[src/rtl/core_mac_seq.sv]
// core_mac_seq: job sequencer for one core_mac instance.
// Accepts a chunk-count job and streams operand chunks straight into core_mac.
// It counts partial-sum returns, never MAC latency, and folds them into a wide
// accumulator. One result is presented per job on a valid/ready handshake.
module core_mac_seq #(
  parameter int MAC_NUM       = 8,
  parameter int IDATA_BIT     = 8,
  parameter int MAC_ODATA_BIT = 19,
  parameter int ACC_BIT       = 32,
  parameter int CNT_BIT       = 8
) (
  input  logic                         clk,
  input  logic                         rstn,
  input  logic                         cfg_valid,
  output logic                         cfg_ready,
  input  logic [CNT_BIT-1:0]           cfg_chunk_num,
  input  logic                         in_valid,
  output logic                         in_ready,
  input  logic [IDATA_BIT*MAC_NUM-1:0] in_dataA,
  input  logic [IDATA_BIT*MAC_NUM-1:0] in_dataB,
  output logic [IDATA_BIT*MAC_NUM-1:0] mac_idataA,
  output logic [IDATA_BIT*MAC_NUM-1:0] mac_idataB,
  output logic                         mac_idata_valid,
  input  logic [MAC_ODATA_BIT-1:0]     mac_odata,
  input  logic                         mac_odata_valid,
  output logic                         out_valid,
  input  logic                         out_ready,
  output logic [ACC_BIT-1:0]           out_data,
  output logic                         busy,
  output logic                         err_spurious
);

  typedef enum logic [1:0] {
    S_IDLE  = 2'd0,
    S_ISSUE = 2'd1,
    S_DRAIN = 2'd2,
    S_DONE  = 2'd3
  } state_t;

  state_t                     state_q, state_d;
  logic signed [ACC_BIT-1:0]  acc_q, acc_d;
  logic signed [ACC_BIT-1:0]  out_data_q, out_data_d;
  logic [CNT_BIT-1:0]         issue_cnt_q, issue_cnt_d;
  logic [CNT_BIT-1:0]         ret_cnt_q, ret_cnt_d;
  logic [CNT_BIT-1:0]         chunk_num_q, chunk_num_d;
  logic                       err_spurious_q, err_spurious_d;

  logic cfg_fire;
  logic in_fire;
  logic out_fire;
  logic ret_live;
  logic ret_stray;

  // Sign-extend a core_mac partial sum to accumulator width (works when widths are equal).
  function automatic logic signed [ACC_BIT-1:0] sext_ret(input logic [MAC_ODATA_BIT-1:0] v);
    logic signed [MAC_ODATA_BIT-1:0] s;
    s = v;
    return ACC_BIT'(s);
  endfunction

  assign cfg_ready       = (state_q == S_IDLE);
  assign in_ready        = (state_q == S_ISSUE);
  assign out_valid       = (state_q == S_DONE);
  assign busy            = (state_q != S_IDLE);
  assign err_spurious    = err_spurious_q;
  assign out_data        = out_data_q;

  assign cfg_fire        = cfg_valid & cfg_ready;
  assign in_fire         = in_valid & in_ready;
  assign out_fire        = out_valid & out_ready;

  // Operands pass straight through; core_mac has no backpressure so a beat is a MAC issue.
  assign mac_idataA      = in_dataA;
  assign mac_idataB      = in_dataB;
  assign mac_idata_valid = in_fire;

  // Returns are only meaningful while a job is outstanding; anything else is stray.
  assign ret_live  = mac_odata_valid & ((state_q == S_ISSUE) | (state_q == S_DRAIN));
  assign ret_stray = mac_odata_valid & ((state_q == S_IDLE)  | (state_q == S_DONE));

  // Next-state, accumulation and counter update logic.
  always_comb begin
    state_d        = state_q;
    acc_d          = acc_q;
    out_data_d     = out_data_q;
    issue_cnt_d    = issue_cnt_q;
    ret_cnt_d      = ret_cnt_q;
    chunk_num_d    = chunk_num_q;
    err_spurious_d = err_spurious_q | ret_stray;

    if (ret_live) begin
      acc_d     = acc_q + sext_ret(mac_odata);
      ret_cnt_d = ret_cnt_q + CNT_BIT'(1);
    end

    case (state_q)
      S_IDLE: begin
        if (cfg_fire) begin
          chunk_num_d    = cfg_chunk_num;
          acc_d          = '0;
          issue_cnt_d    = '0;
          ret_cnt_d      = '0;
          // A stray return landing on the accept cycle still gets flagged.
          err_spurious_d = ret_stray;
          if (cfg_chunk_num == '0) begin
            state_d    = S_DONE;
            out_data_d = '0;
          end else begin
            state_d    = S_ISSUE;
          end
        end
      end
      S_ISSUE: begin
        if (in_fire) begin
          issue_cnt_d = issue_cnt_q + CNT_BIT'(1);
          if (issue_cnt_q == chunk_num_q - CNT_BIT'(1)) begin
            // A zero-latency MAC could already have returned everything.
            if (ret_cnt_d == chunk_num_q) begin
              state_d    = S_DONE;
              out_data_d = acc_d;
            end else begin
              state_d    = S_DRAIN;
            end
          end
        end
      end
      S_DRAIN: begin
        if (ret_live && (ret_cnt_d == chunk_num_q)) begin
          state_d    = S_DONE;
          out_data_d = acc_d;
        end
      end
      S_DONE: begin
        if (out_fire) begin
          state_d = S_IDLE;
        end
      end
      default: begin
        state_d = S_IDLE;
      end
    endcase
  end

  // State and datapath registers; reset aborts any job in flight.
  always_ff @(posedge clk or negedge rstn) begin
    if (!rstn) begin
      state_q        <= S_IDLE;
      acc_q          <= '0;
      out_data_q     <= '0;
      issue_cnt_q    <= '0;
      ret_cnt_q      <= '0;
      chunk_num_q    <= '0;
      err_spurious_q <= 1'b0;
    end else begin
      state_q        <= state_d;
      acc_q          <= acc_d;
      out_data_q     <= out_data_d;
      issue_cnt_q    <= issue_cnt_d;
      ret_cnt_q      <= ret_cnt_d;
      chunk_num_q    <= chunk_num_d;
      err_spurious_q <= err_spurious_d;
    end
  end

endmodule

[config.mk]
export PLATFORM = asap7
export DESIGN_NAME = core_mac_seq
export DESIGN_NICKNAME = d
export VERILOG_FILES = /design/src/rtl/core_mac_seq.sv
export SDC_FILE = /design/constraint.sdc
export NUM_CORES = 1
export LEC_CHECK = 0
export BUFFER_PORTS_ARGS = -buffer_cell BUFx2_ASAP7_75t_R
export CAP_MARGIN = 20
export CELL_PAD_IN_SITES_DETAIL_PLACEMENT = 1
export CELL_PAD_IN_SITES_GLOBAL_PLACEMENT = 2
export CORE_UTILIZATION = 35
export CORNER = TC
export CTS_BUF_LIST = BUFx8_ASAP7_75t_R BUFx16f_ASAP7_75t_R
export DETAILED_ROUTE_END_ITERATION = 12
export PLACE_DENSITY_LB_ADDON = 0.15
export SLEW_MARGIN = 20
export SYNTH_ARGS = -nofsm -noshare
export SYNTH_HDL_FRONTEND = slang
export SYNTH_SLANG_ARGS = --single-unit
[constraint.sdc]
# times in ps, capacitances in fF
create_clock -name clk -period 795 [get_ports clk]
set_input_delay 119.25 -clock clk [delete_from_list [all_inputs] [get_ports clk]]
set_output_delay 119.25 -clock clk [all_outputs]
set_load 0.5 [all_outputs]
== Yosys cells after proc, flatten, opt, wreduce, memory -nomap -nowiden ==
Index checks and enable logic that the tools add are counted.

* Register bits after elaboration: 91
* Output and inout port bits: 166
* Input bits: 161
* Logic and storage cells: 67

* Reductions and logical operators: 10
* Mux-type cells: 26
* Bitwise logic cells: 8
* Equal/unequal tests: 12
* Add/sub/neg operators: 4

{| class="wikitable"
|+ Operators with widths
! operator !! count
|-
| two-way mux 32 bit || 9
|-
| case mux 32 bit (3 select lines) || 1
|-
| two-way mux 8 bit || 5
|-
| adder 32 x 19 -> 32 bit || 1
|-
| adder 8 x 1 -> 8 bit (second input constant) || 2
|-
| equality test 8 bit || 2
|-
| case mux 8 bit (2 select lines) || 1
|-
| inequality test 2 x 1 -> 1 bit (second input constant) || 7
|-
| two-way mux 2 bit || 6
|-
| logical NOT 8 bit || 1
|-
| case mux 2 bit (4 select lines) || 1
|-
| subtractor 8 x 1 -> 8 bit (second input constant) || 1
|-
| AND reduction 7 bit || 1
|-
| bitwise AND 1 bit || 5
|-
| AND reduction 5 bit || 1
|-
| equality test 2 bit (second input constant) || 2
|-
| nonzero test 2 bit || 2
|-
| two-way mux 1 bit || 3
|-
| bitwise OR 1 bit || 3
|-
| AND reduction 3 bit || 1
|-
| nonzero test 3 bit || 1
|-
| equality test 2 x 1 -> 1 bit (second input constant) || 1
|-
| logical NOT 2 bit || 1
|-
| AND reduction 2 bit || 1
|-
| logical AND 1 bit || 1
|}

== Longest topological paths before layout ==
Gate-level depths: netlist of run 1.

* Depth in word-level cells: 9
* Gate-level depth with buffers: 12
* Mapped depth without buffers: 11

== Least setup slack after synthesis of run 1 ==
No wires, ideal clock.

* Path type: input to register
* From: input port mac_odata_valid
* To: register out_data_q[27], in the netlist out_data[27]
* Cell stages on the path: 11
* Setup time: 28.6 ps
* Arrival: 472.0 ps
* Buffers on the path: 2
* Setup slack: 294.5 ps
* Required time: 766.4 ps
* Cells stage by stage: BUFx3 INVx1 OR4x2 XOR2x2 XOR2x2 AND4x2 AOI211x1 AOI211x1 BUFx3 NAND2x1 OAI22x1

* Longest elaborated chain between the ends: 6
* Elaborated cells on any way between the ends: 13

{| class="wikitable"
|+ RTL lines
! element !! RTL line !! RTL
|-
| start, declared || 25 || <nowiki>input logic mac_odata_valid,</nowiki>
|-
| bitwise AND 1 bit (*) || 78 || <nowiki>assign ret_live = mac_odata_valid & ((state_q == S_ISSUE) | (state_q == S_DRAIN));</nowiki>
|-
| two-way mux 8 bit / two-way mux 32 bit (equally long branches) || 91 || <nowiki>if (ret_live) begin</nowiki>
|-
| equality test 8 bit / two-way mux 32 bit (equally long branches) || 118, 128 ||
|-
| logical AND 1 bit / two-way mux 32 bit (equally long branches) || 128, 116 ||
|-
| inequality test 2 x 1 -> 1 bit (no line) / two-way mux 32 bit (equally long branches) || - ||
|-
| AND reduction 7 bit (no line) / case mux 32 bit (3 select lines) (equally long branches) || - ||
|-
| end signal, assigned || 157 || <nowiki>out_data_q <= out_data_d;</nowiki>
|-
| end, declared || 42 || <nowiki>logic signed [ACC_BIT-1:0] out_data_q, out_data_d;</nowiki>
|}

Mark *: on every way between the ends. The rest lies on a longest branch, timed or not. The select of a mux whose other input is x is not followed.
A chain may end at the register's enable or synchronous reset.

== Worst setup path after layout of run 1 ==
* From: register state_q[0]
* To: register out_data_q[4], in the netlist out_data[4]

* Longest elaborated chain between the ends: 8
* Elaborated cells on any way between the ends: 24

{| class="wikitable"
|+ RTL lines
! element !! RTL line !! RTL
|-
| start, declared || 40 || <nowiki>state_t state_q, state_d;</nowiki>
|-
| start signal, assigned || 155 || <nowiki>state_q <= state_d;</nowiki>
|-
| equality test 2 x 1 -> 1 bit / equality test 2 bit (equally long branches) || 62, 78, 96 ||
|-
| bitwise OR 1 bit || 78 ||
|-
| bitwise AND 1 bit || 78 ||
|-
| two-way mux 8 bit / two-way mux 32 bit (equally long branches) || 91 ||
|-
| equality test 8 bit / two-way mux 32 bit (equally long branches) || 118, 128 ||
|-
| logical AND 1 bit / two-way mux 32 bit (equally long branches) || 128, 116 ||
|-
| inequality test 2 x 1 -> 1 bit (no line) / two-way mux 32 bit (equally long branches) || - ||
|-
| AND reduction 7 bit (no line) / case mux 32 bit (3 select lines) (equally long branches) || - ||
|}

Several ways; a longest one is shown, not always the timed one. The select of a mux whose other input is x is not followed.

==> PnR_summary.wiki, run 1 <==
{| class="wikitable"
! Metric !! Value
|-
| Number of antenna diodes || 0
|-
| Number of I/O pins || 327
|-
| Number of gates resized after cts || 0
|-
| Clock edge transition at the registers on the reported setup and hold paths || 20 ps
|-
| Clock buffer depth || 2
|-
| Hold Crit Class || reg -> reg
|-
| Number of buffers added to fix hold violations after cts || 0
|-
| Global route hottest layer || M2
|-
| Slew Viols, Final || 0
|-
| NumNets Final || 1179
|-
| P&R area growth vs syn || 1.740%
|-
| Number of library cell types mapped by synthesis || 45
|-
| CTS root buf || BUFx8_ASAP7_75t_R
|-
| Maximum number of pins on one net before global-route repair || 54
|-
| CTS tree || built
|-
| Maximum level of the CTS H-tree || 3
|-
| RePlAce Congestion || 0.5637
|-
| Floorplan row count || 69
|-
| Buffers inserted during post-CTS setup optimization || 0
|-
| Die Wd || 20.95 um
|-
| Cells taking the most area after synthesis || DFFASRHQNx1_ASAP7_75t_R (27%), BUFx2_ASAP7_75t_R (10%), XNOR2x2_ASAP7_75t_R (6.4%)
|-
| Hold Path Depth || 1
|-
| Chip Height || 20.95 um
|-
| Initial DRC count || 143
|-
| Number of hold violations in the final report || 0
|-
| Clk network pwr share || 10.8%
|-
| Number of cell instances on the worst register-to-register path || 10
|-
| Chain of cells forming the critical path || XNOR2x1, OR4x2, XOR2x2, XOR2x2, AND4x2, AOI211x1, AOI211x1, BUFx3, AND3x1, OR2x2
|-
| Inserted Clock Buffers || 9
|-
| Total routed wirelength || 3016 um
|-
| Maximum clock skew at final layout || 4.018 ps
|-
| Total length of routed M3 wires || 1425 um
|-
| Max stage delay cell, worst path || DFFASRHQNx1_ASAP7_75t_R
|-
| Final TNS setup || 0 ps
|-
| Slew of the pin with the lowest slew margin || 227.4 ps
|-
| Detailed-router iteration count before antenna repair || 4
|-
| Wire length on M2 || 1289 um
|-
| Unrepaired setup endpoints after global routing || false
|-
| Total GRT Usage || 8.328%
|-
| Max Clock Freq || 1684 MHz
|-
| GR Layer Usage M3 || 16.33%
|-
| Netlist area before placement || 125.7 um^2
|-
| Top cell type's share of synthesized area || 27.44%
|-
| Area of the die || 439.0 um^2
|-
| IR drop worst, VDD || 1.374 mV
|-
| Area of the core || 352.1 um^2
|-
| Finish-stage setup viols || 0
|-
| Via Count || 8768
|-
| Main synth FF type || DFFASRHQNx1_ASAP7_75t_R
|-
| Worst-path fanout max || 51
|-
| Worst-skew pair later-pin latency || 58 ps
|-
| Share of final-layout standard cells stronger than drive strength 1 || 33.37%
|-
| Total M4 wirelength after detailed routing || 164 um
|-
| Residual antenna-violating net count after detailed routing || 0
|-
| Data arrival time of the critical path || 634 ps
|-
| Wire length of the first global-routing pass || 4519 um
|-
| Drt via density || 7.559
|-
| Wirelength per Cell || 2.600 um
|-
| Starting Density || 35.71%
|-
| Ratio of total power to cell area || 7486 nW/um^2
|-
| Worst relative slew slack || 28.93%
|-
| FFs w/ async S/R, synth || 100.0%
|-
| Fill count || 2129
|-
| Mean Syn Cell Area || 0.1229 um^2
|-
| Warning count from the yosys run || 1
|-
| Static power due to leakage || 88.44 nW
|-
| Grt M2 use || 19.43%
|-
| Grt ovf || 0
|-
| Number of flip-flops and latches in the synthesized netlist || 91
|-
| Startpoint-to-endpoint class of the critical path || reg -> reg
|-
| Most area-hungry cell type in the Yosys netlist || DFFASRHQNx1_ASAP7_75t_R
|-
| Share of power burned in registers || 26.6%
|-
| Data required time of the worst path || 835 ps
|-
| Sinks on Clock Net || 91
|-
| Switching fraction of total power || 46.48%
|-
| Part of the Yosys area used for sequential elements || 27.44%
|-
| Category of the worst setup path capture point || flop
|-
| Crit-path max cell delay || 102 ps
|-
| Synthesized netlist cell count || 1023
|-
| Drt drc || 0
|-
| Status || finished, final reports clean
|-
| Power dissipated by switching net loads || 0.4450 mW
|-
| Tcrit/Tclk final || 74.68%
|-
| Part of the power in combinational logic || 62.6%
|-
| Final Critical Period || 593.7 ps
|-
| Detailed Place HPWL || 2252 um
|-
| Internal power || 0.5124 mW
|-
| Number of maximum-capacitance violations || 0
|-
| Total power after layout || 0.9575 mW
|-
| Count of input and output buffers || 70
|-
| GR Util M4 || 1.957%
|-
| Vias in the first global route || 8143
|-
| Startpoint Class || flop
|}
area by class of cell:
| type | count | area (um^2) | area share [%] |
|---|---|---|---|
| clock buffer | 10 | 1.750 | 1.368 |
| clock inverter | 6 | 0.8019 | 0.6269 |
| inverter | 102 | 4.461 | 3.488 |
| multi-input combinational | 646 | 72.75 | 56.88 |
| sequential | 91 | 34.50 | 26.97 |
| tap | 138 | 4.024 | 3.146 |
| tie | 91 | 3.980 | 3.112 |
| timing repair buffer | 76 | 5.642 | 4.411 |
worst paths after layout:
check	startpoint	endpoint	slack (ps)
max	state_q[0]	out_data[4]	201
min	out_data[28]	out_data[28]	57
max in group asynchronous	rstn	acc_q[7]	578
max reg2reg	state_q[0]	out_data[4]	201
min in group asynchronous	rstn	out_data[31]	75
min reg2reg	out_data[28]	out_data[28]	57
registers in the layout (all words and copies together) (netlist names):
name,cells
acc_q,32
err_spurious,1
out_data,32
chunk_num_q,8
ret_cnt_q,8
state_q,2
issue_cnt_q,8
synth_stat cells, drive strengths merged (3+ instances only):
library cell    n
AND2           78
AND3           52
AND4           21
AND5           11
AO21           62
AO211           5
AO22            4
AO221          12
AO31           17
AO32            6
AOI21          15
AOI211          9
AOI22           3
BUF           183
DFFASRHQN      91
INV           102
MAJ             5
NAND2          51
NAND3           5
NOR2           56
OA21           25
OA211          17
OA22            4
OAI21          25
OAI22          10
OR2            18
OR3            26
OR4            17
OR5             9
XNOR2          51
XOR2           22
through the flow:
| stage | hold slack (ps) | instances | setup WS (ps) | util (%) | area, um^2 |
|---|---|---|---|---|---|
| after floorplan | 55.01 | 1113 | 294.5 | - | 129.7 |
| after global placement | 58.01 | 1144 | 183.7 | 35.60 | 125.4 |
| after detailed placement | 58.30 | 1144 | 177.5 | 35.60 | 125.4 |
| after CTS | 57.77 | 1160 | 203.8 | 36.33 | 127.9 |
| after global routing | 59.51 | 1160 | 178.7 | 36.33 | 127.9 |
| final | 56.96 | 1160 | 201.3 | 36.33 | 127.9 |
critical path: cells and delay by family (launching register included):
| family | cells | cell delay [ps] |
|---|---|---|
| and+or+nand+nor | 4 | 174 |
| xor gates and xnor gates | 3 | 136 |
| DFF | 1 | 102 |
| buffers and inverters | 1 | 90 |
| AOI/OAI and AO/OA | 2 | 52 |
power groups by stage:
stage	Sequential (mW)	Clock [mW]	Combinational, mW
after floorplan	0.220	0	0.574
final	0.254	0.104	0.599
after global routing	0.260	0.110	0.632
after global placement	0.258	0	0.602
after CTS	0.255	0.106	0.605
after detailed placement	0.258	0	0.603
routing by layer:
layer	part of all wire (%)	vias to the layer above
M4	5.4	213
M3	47	288
M7	0	-
M5	3.3	70
M1	-	3245
M2	43	4952
M6	1.1	0
kinds of logic (layout without fill, tap and decap cells):
group                      count (synthesis)  in the layout  share of synthesized area [%]
DFF                                       91             91                          27.44
other                                      1             91                        0.03479
and+or+nand+nor                          346            346                          25.42
buffers and inverters                    285            194                          14.66
xor gates and xnor gates                  73             73                          9.324
adders and majority gates                  6              6                         0.6842
AOI/OAI and AO/OA                        221            221                          22.44
cells in the final DEF, fill, tap and decap left out, types with 26 or more instances in the layout:
| cell type | n |
|---|---|
| NOR2x1_ASAP7_75t_R | 56 |
| AND2x2_ASAP7_75t_R | 78 |
| AND3x1_ASAP7_75t_R | 52 |
| XNOR2x2_ASAP7_75t_R | 50 |
| DFFASRHQNx1_ASAP7_75t_R | 91 |
| INVx1_ASAP7_75t_R | 102 |
| TIEHIx1_ASAP7_75t_R | 91 |
| BUFx2_ASAP7_75t_R | 69 |
| NAND2x1_ASAP7_75t_R | 51 |
| OR3x1_ASAP7_75t_R | 26 |
| AO21x1_ASAP7_75t_R | 62 |
Power figures use the tool's default switching activity.
==> run 2, diff against run 1 <==
--- a/config.mk
+++ b/config.mk
@@ -9,7 +9,7 @@
 export CAP_MARGIN = 20
 export CELL_PAD_IN_SITES_DETAIL_PLACEMENT = 1
 export CELL_PAD_IN_SITES_GLOBAL_PLACEMENT = 2
-export CORE_UTILIZATION = 35
+export CORE_UTILIZATION = 29
 export CORNER = TC
 export CTS_BUF_LIST = BUFx8_ASAP7_75t_R BUFx16f_ASAP7_75t_R
 export DETAILED_ROUTE_END_ITERATION = 12
==> constraint.sdc (replaced) <==
# times in ps, capacitances in fF
create_clock -name clk -period 510 [get_ports clk]
set_input_delay 76.5 -clock clk [delete_from_list [all_inputs] [get_ports clk]]
set_output_delay 76.5 -clock clk [all_outputs]
set_load 0.5 [all_outputs]
==> run 2 against run 1 <==
Die area increased by 19%. Cell count increased by 2.4%. Clock skew increased by 1.3 ps. Sequential share of layout area decreased by 0.34 points. Combinational power increased by 62%. Worst hold slack got worse by 29 ps. Count of clock-buffer cells in the layout unchanged. Setup slack got worse by 170 ps. Global-route usage decreased by 0.61 points. Utilization decreased by 6.0 points. Critical endpoint is now out_data[12]. Largest power group unchanged.
==> PnR_summary.wiki, run 2 (same netlist as run 1, synthesis figures left out) <==
{| class="wikitable"
! Metric !! Value
|-
| Status || finished, final reports clean
|-
| Max Clock Freq || 2110 MHz
|-
| Final TNS setup || 0 ps
|-
| Internal power || 0.8164 mW
|-
| Starting Density || 29.47%
|-
| Most frequent cells in the layout || INVx1_ASAP7_75t_R (103), DFFASRHQNx1_ASAP7_75t_R (91), TIEHIx1_ASAP7_75t_R (91), AND2x2_ASAP7_75t_R (78), BUFx2_ASAP7_75t_R (69)
|-
| Share of power burned in registers || 25.6%
|-
| Number of antenna diodes || 0
|-
| Post-Route Utilization || 30.36%
|-
| Wirelength per Cell || 2.849 um
|-
| NumNets Final || 1193
|-
| Data required time of the worst path || 550 ps
|-
| Hold Crit Class || in -> async
|-
| IR drop worst, VDD || 2.655 mV
|-
| # placed instances || 1172
|-
| Chain of cells forming the critical path || OR3x1, OR4x2, XOR2x2, XOR2x2, AND4x2, AOI211x1, AOI211x1, BUFx10, AND3x1, OR2x2
|-
| Clk network pwr share || 10.4%
|-
| Detailed-router iteration count before antenna repair || 3
|-
| RePlAce Congestion || 0.5563
|-
| Tcrit/Tclk final || 92.94%
|-
| CTS root buf || BUFx8_ASAP7_75t_R
|-
| Residual antenna-violating net count after detailed routing || 0
|-
| Die Wd || 22.82 um
|-
| Clock edge transition at the registers on the reported setup and hold paths || 19 ps
|-
| Grt ovf || 0
|-
| Ratio of total power to cell area || 11700 nW/um^2
|-
| CP startpoint || ret_cnt_q[2]
|-
| Number of hold violations in the final report || 0
|-
| CTS tree || built
|-
| Total routed wirelength || 3385 um
|-
| Switching fraction of total power || 46.12%
|-
| Number of maximum-capacitance violations || 0
|-
| Max stage delay cell, worst path || DFFASRHQNx1_ASAP7_75t_R
|-
| Number of gates resized after cts || 0
|-
| Share of final-layout standard cells stronger than drive strength 1 || 34.17%
|-
| Sinks on Clock Net || 91
|-
| Post-Layout Cell Count || 1188
|-
| Chip Height || 22.82 um
|-
| Vias in the first global route || 8271
|-
| Wire length of the first global-routing pass || 5008 um
|-
| Maximum clock skew at final layout || 5.362 ps
|-
| Slew of the pin with the lowest slew margin || 165.4 ps
|-
| Number of buffers added to fix hold violations after cts || 0
|-
| Maximum number of pins on one net before global-route repair || 53
|-
| Final Critical Period || 474.0 ps
|-
| Detailed Place HPWL || 2627 um
|-
| Slew Viols, Final || 0
|-
| P&R area growth vs syn || 3.027%
|-
| Number of I/O pins || 327
|-
| Total GRT Usage || 7.720%
|-
| Worst relative slew slack || 48.30%
|-
| Static power due to leakage || 90.65 nW
|-
| Total power after layout || 1.515 mW
|-
| Drt drc || 0
|-
| Startpoint-to-endpoint class of the critical path || reg -> reg
|-
| Power dissipated by switching net loads || 0.6990 mW
|-
| Inserted Clock Buffers || 9
|-
| Part of the power in combinational logic || 64.0%
|-
| Worst-skew pair later-pin latency || 60 ps
|-
| Buffers inserted during post-CTS setup optimization || 0
|-
| Maximum level of the CTS H-tree || 3
|-
| Area of the die || 520.8 um^2
|-
| Initial DRC count || 239
|-
| Worst reg2reg startpoint || ret_cnt_q[2]
|-
| Most frequent standard cell in the layout excluding fill and tap cells || INVx1_ASAP7_75t_R
|-
| Count of input and output buffers || 70
|-
| Floorplan row count || 76
|-
| Finish-stage setup viols || 0
|-
| Unrepaired setup endpoints after global routing || false
|-
| Data arrival time of the critical path || 514 ps
|-
| Number of cell instances on the worst register-to-register path || 10
|-
| Clock buffer depth || 2
|-
| Worst-path fanout max || 38
|-
| Category of the worst setup path capture point || flop
|-
| Startpoint Class || flop
|-
| Drt via density || 7.568
|-
| Hold slack final || 27.63 ps
|-
| Crit-path max cell delay || 79 ps
|-
| Via Count || 8991
|-
| Area of the core || 426.6 um^2
|}
-- run 2: cell types whose count changed in the layout (fill, tap and decap cells not counted), sizes merged --
cell / change
BUF: +14
CKINVDC: -1
INV: +1
-- run 2: metrics by stage --
step / setup WS (ps) / instance area, um^2
6_report: 36.02 / 129.5
4_1_cts: 43.35 / 129.5
3_5_place_dp: 42.30 / 127.3
3_3_place_gp: 49.22 / 127.3
5_1_grt: 18.72 / 129.5
2_1_floorplan: 52.23 / 129.7
-- run 2: area by class of cell --
class	instances	area [um^2]
multi-input cells	646	72.75
fillers	2390	297.1
well taps	152	4.432
inverters	102	4.461
clock inverters	6	0.4957
tie cells	91	3.980
repair buffers	90	7.159
flip-flops and latches	91	34.50
clock buffers	10	1.750
-- run 2: power by group through the flow --
stage	sequential (mW)	combinational [mW]	clock (mW)
6_report	0.388	0.970	0.157
5_1_grt	0.397	1.03	0.169
4_1_cts	0.389	0.984	0.162
3_5_place_dp	0.393	0.980	0
3_3_place_gp	0.395	0.981	0
2_1_floorplan	0.342	0.895	0
-- run 2: path summary, 6_finish.rpt --
path / end / slack (ps)
setup reg to reg: out_data[12] / 36
min in group clk: chunk_num_q[5] / 36
setup / recovery: out_data[12] / 36
hold reg to reg: out_data[30] / 56
hold / removal: acc_q[28] / 28
max in group asynchronous: acc_q[9] / 350
-- run 2: worst max-delay path: cells and delay by family (launching register included) --
family | cells | cell delay, ps
compound gates | 2 | 55
simple gates | 5 | 196
flops | 1 | 79
buf+inv | 1 | 38
xor+xnor | 2 | 67
-- run 2: per-layer routing --
metal	routed length, um	vias to the layer above	GRT usage, %
M6	46	14	1.145
M2	1447	5132	17.80
M5	138	70	2.379
M4	238	235	2.801
M7	10	-	0.2137
M3	1503	266	14.17
M1	-	3274	-
==> run 3, diff against run 2 <==
--- a/config.mk
+++ b/config.mk
@@ -9,6 +9,7 @@
 export CAP_MARGIN = 20
 export CELL_PAD_IN_SITES_DETAIL_PLACEMENT = 1
 export CELL_PAD_IN_SITES_GLOBAL_PLACEMENT = 2
+export CORE_MARGIN = 1.2
 export CORE_UTILIZATION = 29
 export CORNER = TC
 export CTS_BUF_LIST = BUFx8_ASAP7_75t_R BUFx16f_ASAP7_75t_R
==> constraint.sdc (replaced) <==
# times in ps, capacitances in fF
create_clock -name clk -period 430 [get_ports clk]
set_input_delay 64.5 -clock clk [delete_from_list [all_inputs] [get_ports clk]]
set_output_delay 64.5 -clock clk [all_outputs]
set_load 0.5 [all_outputs]
==> run 3 against run 2 <==
Global-route usage grew 0.18 points. Sequential share of layout area shrank 1.4 points. Die area grew 3.5%. Setup slack lost 30 ps. Critical path type unchanged. Critical endpoint is now out_data[8].
==> PnR_summary.wiki, run 3 (same netlist as run 1, synthesis figures left out) <==
{| class="wikitable"
! Metric !! Value
|-
| Starting Density || 29.55%
|-
| Unrepaired setup endpoints after global routing || true
|-
| CTS tree || built
|-
| Grt ovf || 0
|-
| Data arrival time of the critical path || 465 ps
|-
| Status || finished, final reports clean
|-
| Number of buffers added to fix hold violations after cts || 0
|-
| Total GRT Usage || 7.900%
|-
| Part of the power in combinational logic || 68.5%
|-
| Inserted Clock Buffers || 9
|-
| Number of maximum-capacitance violations || 0
|-
| Switching fraction of total power || 44.54%
|-
| Ratio of total power to cell area || 14210 nW/um^2
|-
| Cell family contributing the most delay on the critical path || simple AND/OR/NAND/NOR gates
|-
| Max Clock Freq || 2360 MHz
|-
| P&R area growth vs syn || 8.722%
|-
| Data required time of the worst path || 471 ps
|-
| Chip Height || 23.22 um
|-
| Drt via density || 7.248
|-
| Wire length on M2 || 1479 um
|-
| Sinks on Clock Net || 91
|-
| Maximum number of pins on one net before global-route repair || 51
|-
| Worst relative slew slack || 34.64%
|-
| Count of input and output buffers || 70
|-
| Number of hold violations in the final report || 0
|-
| Most frequent cells in the layout || INVx1_ASAP7_75t_R (103), DFFASRHQNx1_ASAP7_75t_R (91), TIEHIx1_ASAP7_75t_R (91), BUFx3_ASAP7_75t_R (82), AND2x2_ASAP7_75t_R (78)
|-
| Wire length of the first global-routing pass || 5163 um
|-
| Final instance area || 136.7 um^2
|-
| CTS root buf || BUFx8_ASAP7_75t_R
|-
| Total M4 wirelength after detailed routing || 261 um
|-
| Tcrit/Tclk final || 98.53%
|-
| Detailed Place HPWL || 2891 um
|-
| Area of the multi-input gates || 72.87 um^2
|-
| Final Critical Period || 423.7 ps
|-
| Clock edge transition at the registers on the reported setup and hold paths || 18 ps
|-
| Share of power burned in registers || 22.4%
|-
| Chain of cells forming the critical path || XNOR2x1, OR4x2, XOR2x2, XOR2x2, AND4x2, AOI211x1, AOI211x1, BUFx10, BUFx12f, AND3x1, OR2x2
|-
| Static power due to leakage || 102.8 nW
|-
| Fill count || 2470
|-
| Die Wd || 23.22 um
|-
| Crit path buffers/inverters || 2
|-
| Detailed-router iteration count before antenna repair || 4
|-
| Area of the die || 539.2 um^2
|-
| Via Count || 9125
|-
| Category of the worst setup path capture point || flop
|-
| Power dissipated by switching net loads || 0.8652 mW
|-
| Area of the core || 425.5 um^2
|-
| Finish-stage setup viols || 0
|-
| Initial DRC count || 141
|-
| Area post-placement || 132.2 um^2
|-
| Wirelength per Cell || 2.847 um
|-
| Startpoint-to-endpoint class of the critical path || reg -> reg
|-
| Number of I/O pins || 327
|-
| Worst slack at placement || -2.179 ps
|-
| Startpoint Class || flop
|-
| Drt drc || 0
|-
| Clk network pwr share || 9.1%
|-
| Worst-path fanout max || 6
|-
| RePlAce Congestion || 0.5477
|-
| Post-Route Utilization || 32.12%
|-
| Floorplan row count || 76
|-
| Number of antenna diodes || 0
|-
| Slew Viols, Final || 0
|-
| Max stage delay cell, worst path || DFFASRHQNx1_ASAP7_75t_R
|-
| Worst-skew pair later-pin latency || 58 ps
|-
| Hold Crit Class || in -> async
|-
| Total length of routed M3 wires || 1608 um
|-
| Internal power || 1.077 mW
|-
| Most frequent standard cell in the layout excluding fill and tap cells || INVx1_ASAP7_75t_R
|-
| FF/Latch Area || 34.50 um^2
|-
| Residual antenna-violating net count after detailed routing || 0
|-
| Crit-path max cell delay || 67 ps
|-
| Worst setup margin || 6.319 ps
|-
| Maximum level of the CTS H-tree || 3
|-
| Slew of the pin with the lowest slew margin || 209.1 ps
|-
| IR drop worst, VDD || 2.991 mV
|-
| Total routed wirelength || 3584 um
|-
| NumNets Final || 1265
|-
| Clock buffer depth || 2
|-
| Share of final-layout standard cells stronger than drive strength 1 || 38.57%
|-
| Vias in the first global route || 8511
|-
| Maximum clock skew at final layout || 4.090 ps
|}
==> run 3: layout make-up <==
class / count / area share, %
Sequential cell: 91 / 25.24
Tie cell: 91 / 2.912
Timing Repair Buffer: 162 / 10.49
Tap cell: 152 / 3.243
Clock inverter: 5 / 0.2667
Clock buffer: 10 / 1.280
Multi-Input combinational cell: 646 / 53.31
Inverter: 102 / 3.264
==> run 3: stage by stage <==
stage | TNS, ps | cells | total power, mW | hold slack (ps)
after global routing | -91.79 | 1259 | 2.036 | 15.84
after CTS | -0.5698 | 1252 | 1.935 | 21.66
final | 0 | 1259 | 1.943 | 15.93
after floorplan | -171.3 | 1113 | 1.467 | 43.34
after detailed placement | -10.82 | 1228 | 1.715 | 57.74
after global placement | 0 | 1228 | 1.717 | 57.24
==> run 3: timing repair <==
action | CTS | global route
pin swaps | 3 | 6
setup buffers | 8 | 8
resized for setup | 8 | 6
setup endpoints to repair | 14 | 32
cloned | 1 | 0
==> run 3: final timing paths <==
| path | to | depth (start not counted) | slack, ps | from |
|---|---|---|---|---|
| setup / recovery | out_data[8] | 11 | 6 | state_q[0] |
| setup reg to reg | out_data[8] | 11 | 6 | state_q[0] |
| max in group asynchronous | chunk_num_q[1] | 2 | 306 | rstn |
| hold reg to reg | out_data[31] | 1 | 56 | out_data[31] |
| min in group clk | chunk_num_q[5] | 2 | 27 | cfg_chunk_num[5] |
| hold / removal | acc_q[31] | 1 | 16 | rstn |
==> run 3: worst register-to-register path, delay by kind of cell (launching register included) <==
kind / cells / stage delay, ps
AO/OA/AOI/OAI: 2 / 52
flip-flops: 1 / 67
AND/OR/NAND/NOR: 4 / 140
XOR/XNOR: 3 / 100
buffers and inverters: 2 / 50
==> run 3: metal layers <==
metal | vias up | share of wire, % | global-route usage (%)
M7 | - | 0 | 0
M6 | 0 | 1.6 | 1.312
M5 | 80 | 4.9 | 2.280
M4 | 223 | 7.3 | 2.907
M3 | 281 | 45 | 15.01
M2 | 5123 | 41 | 17.75
M1 | 3418 | - | -
==> run 3: power by group through the flow <==
stage               sequential, mW  combinational, mW  clock, mW
finish                       0.435               1.33      0.177
global route                 0.444               1.40      0.191
CTS                          0.440               1.31      0.183
detailed placement           0.444               1.27          0
global placement             0.446               1.27          0
floorplan                    0.406               1.06          0
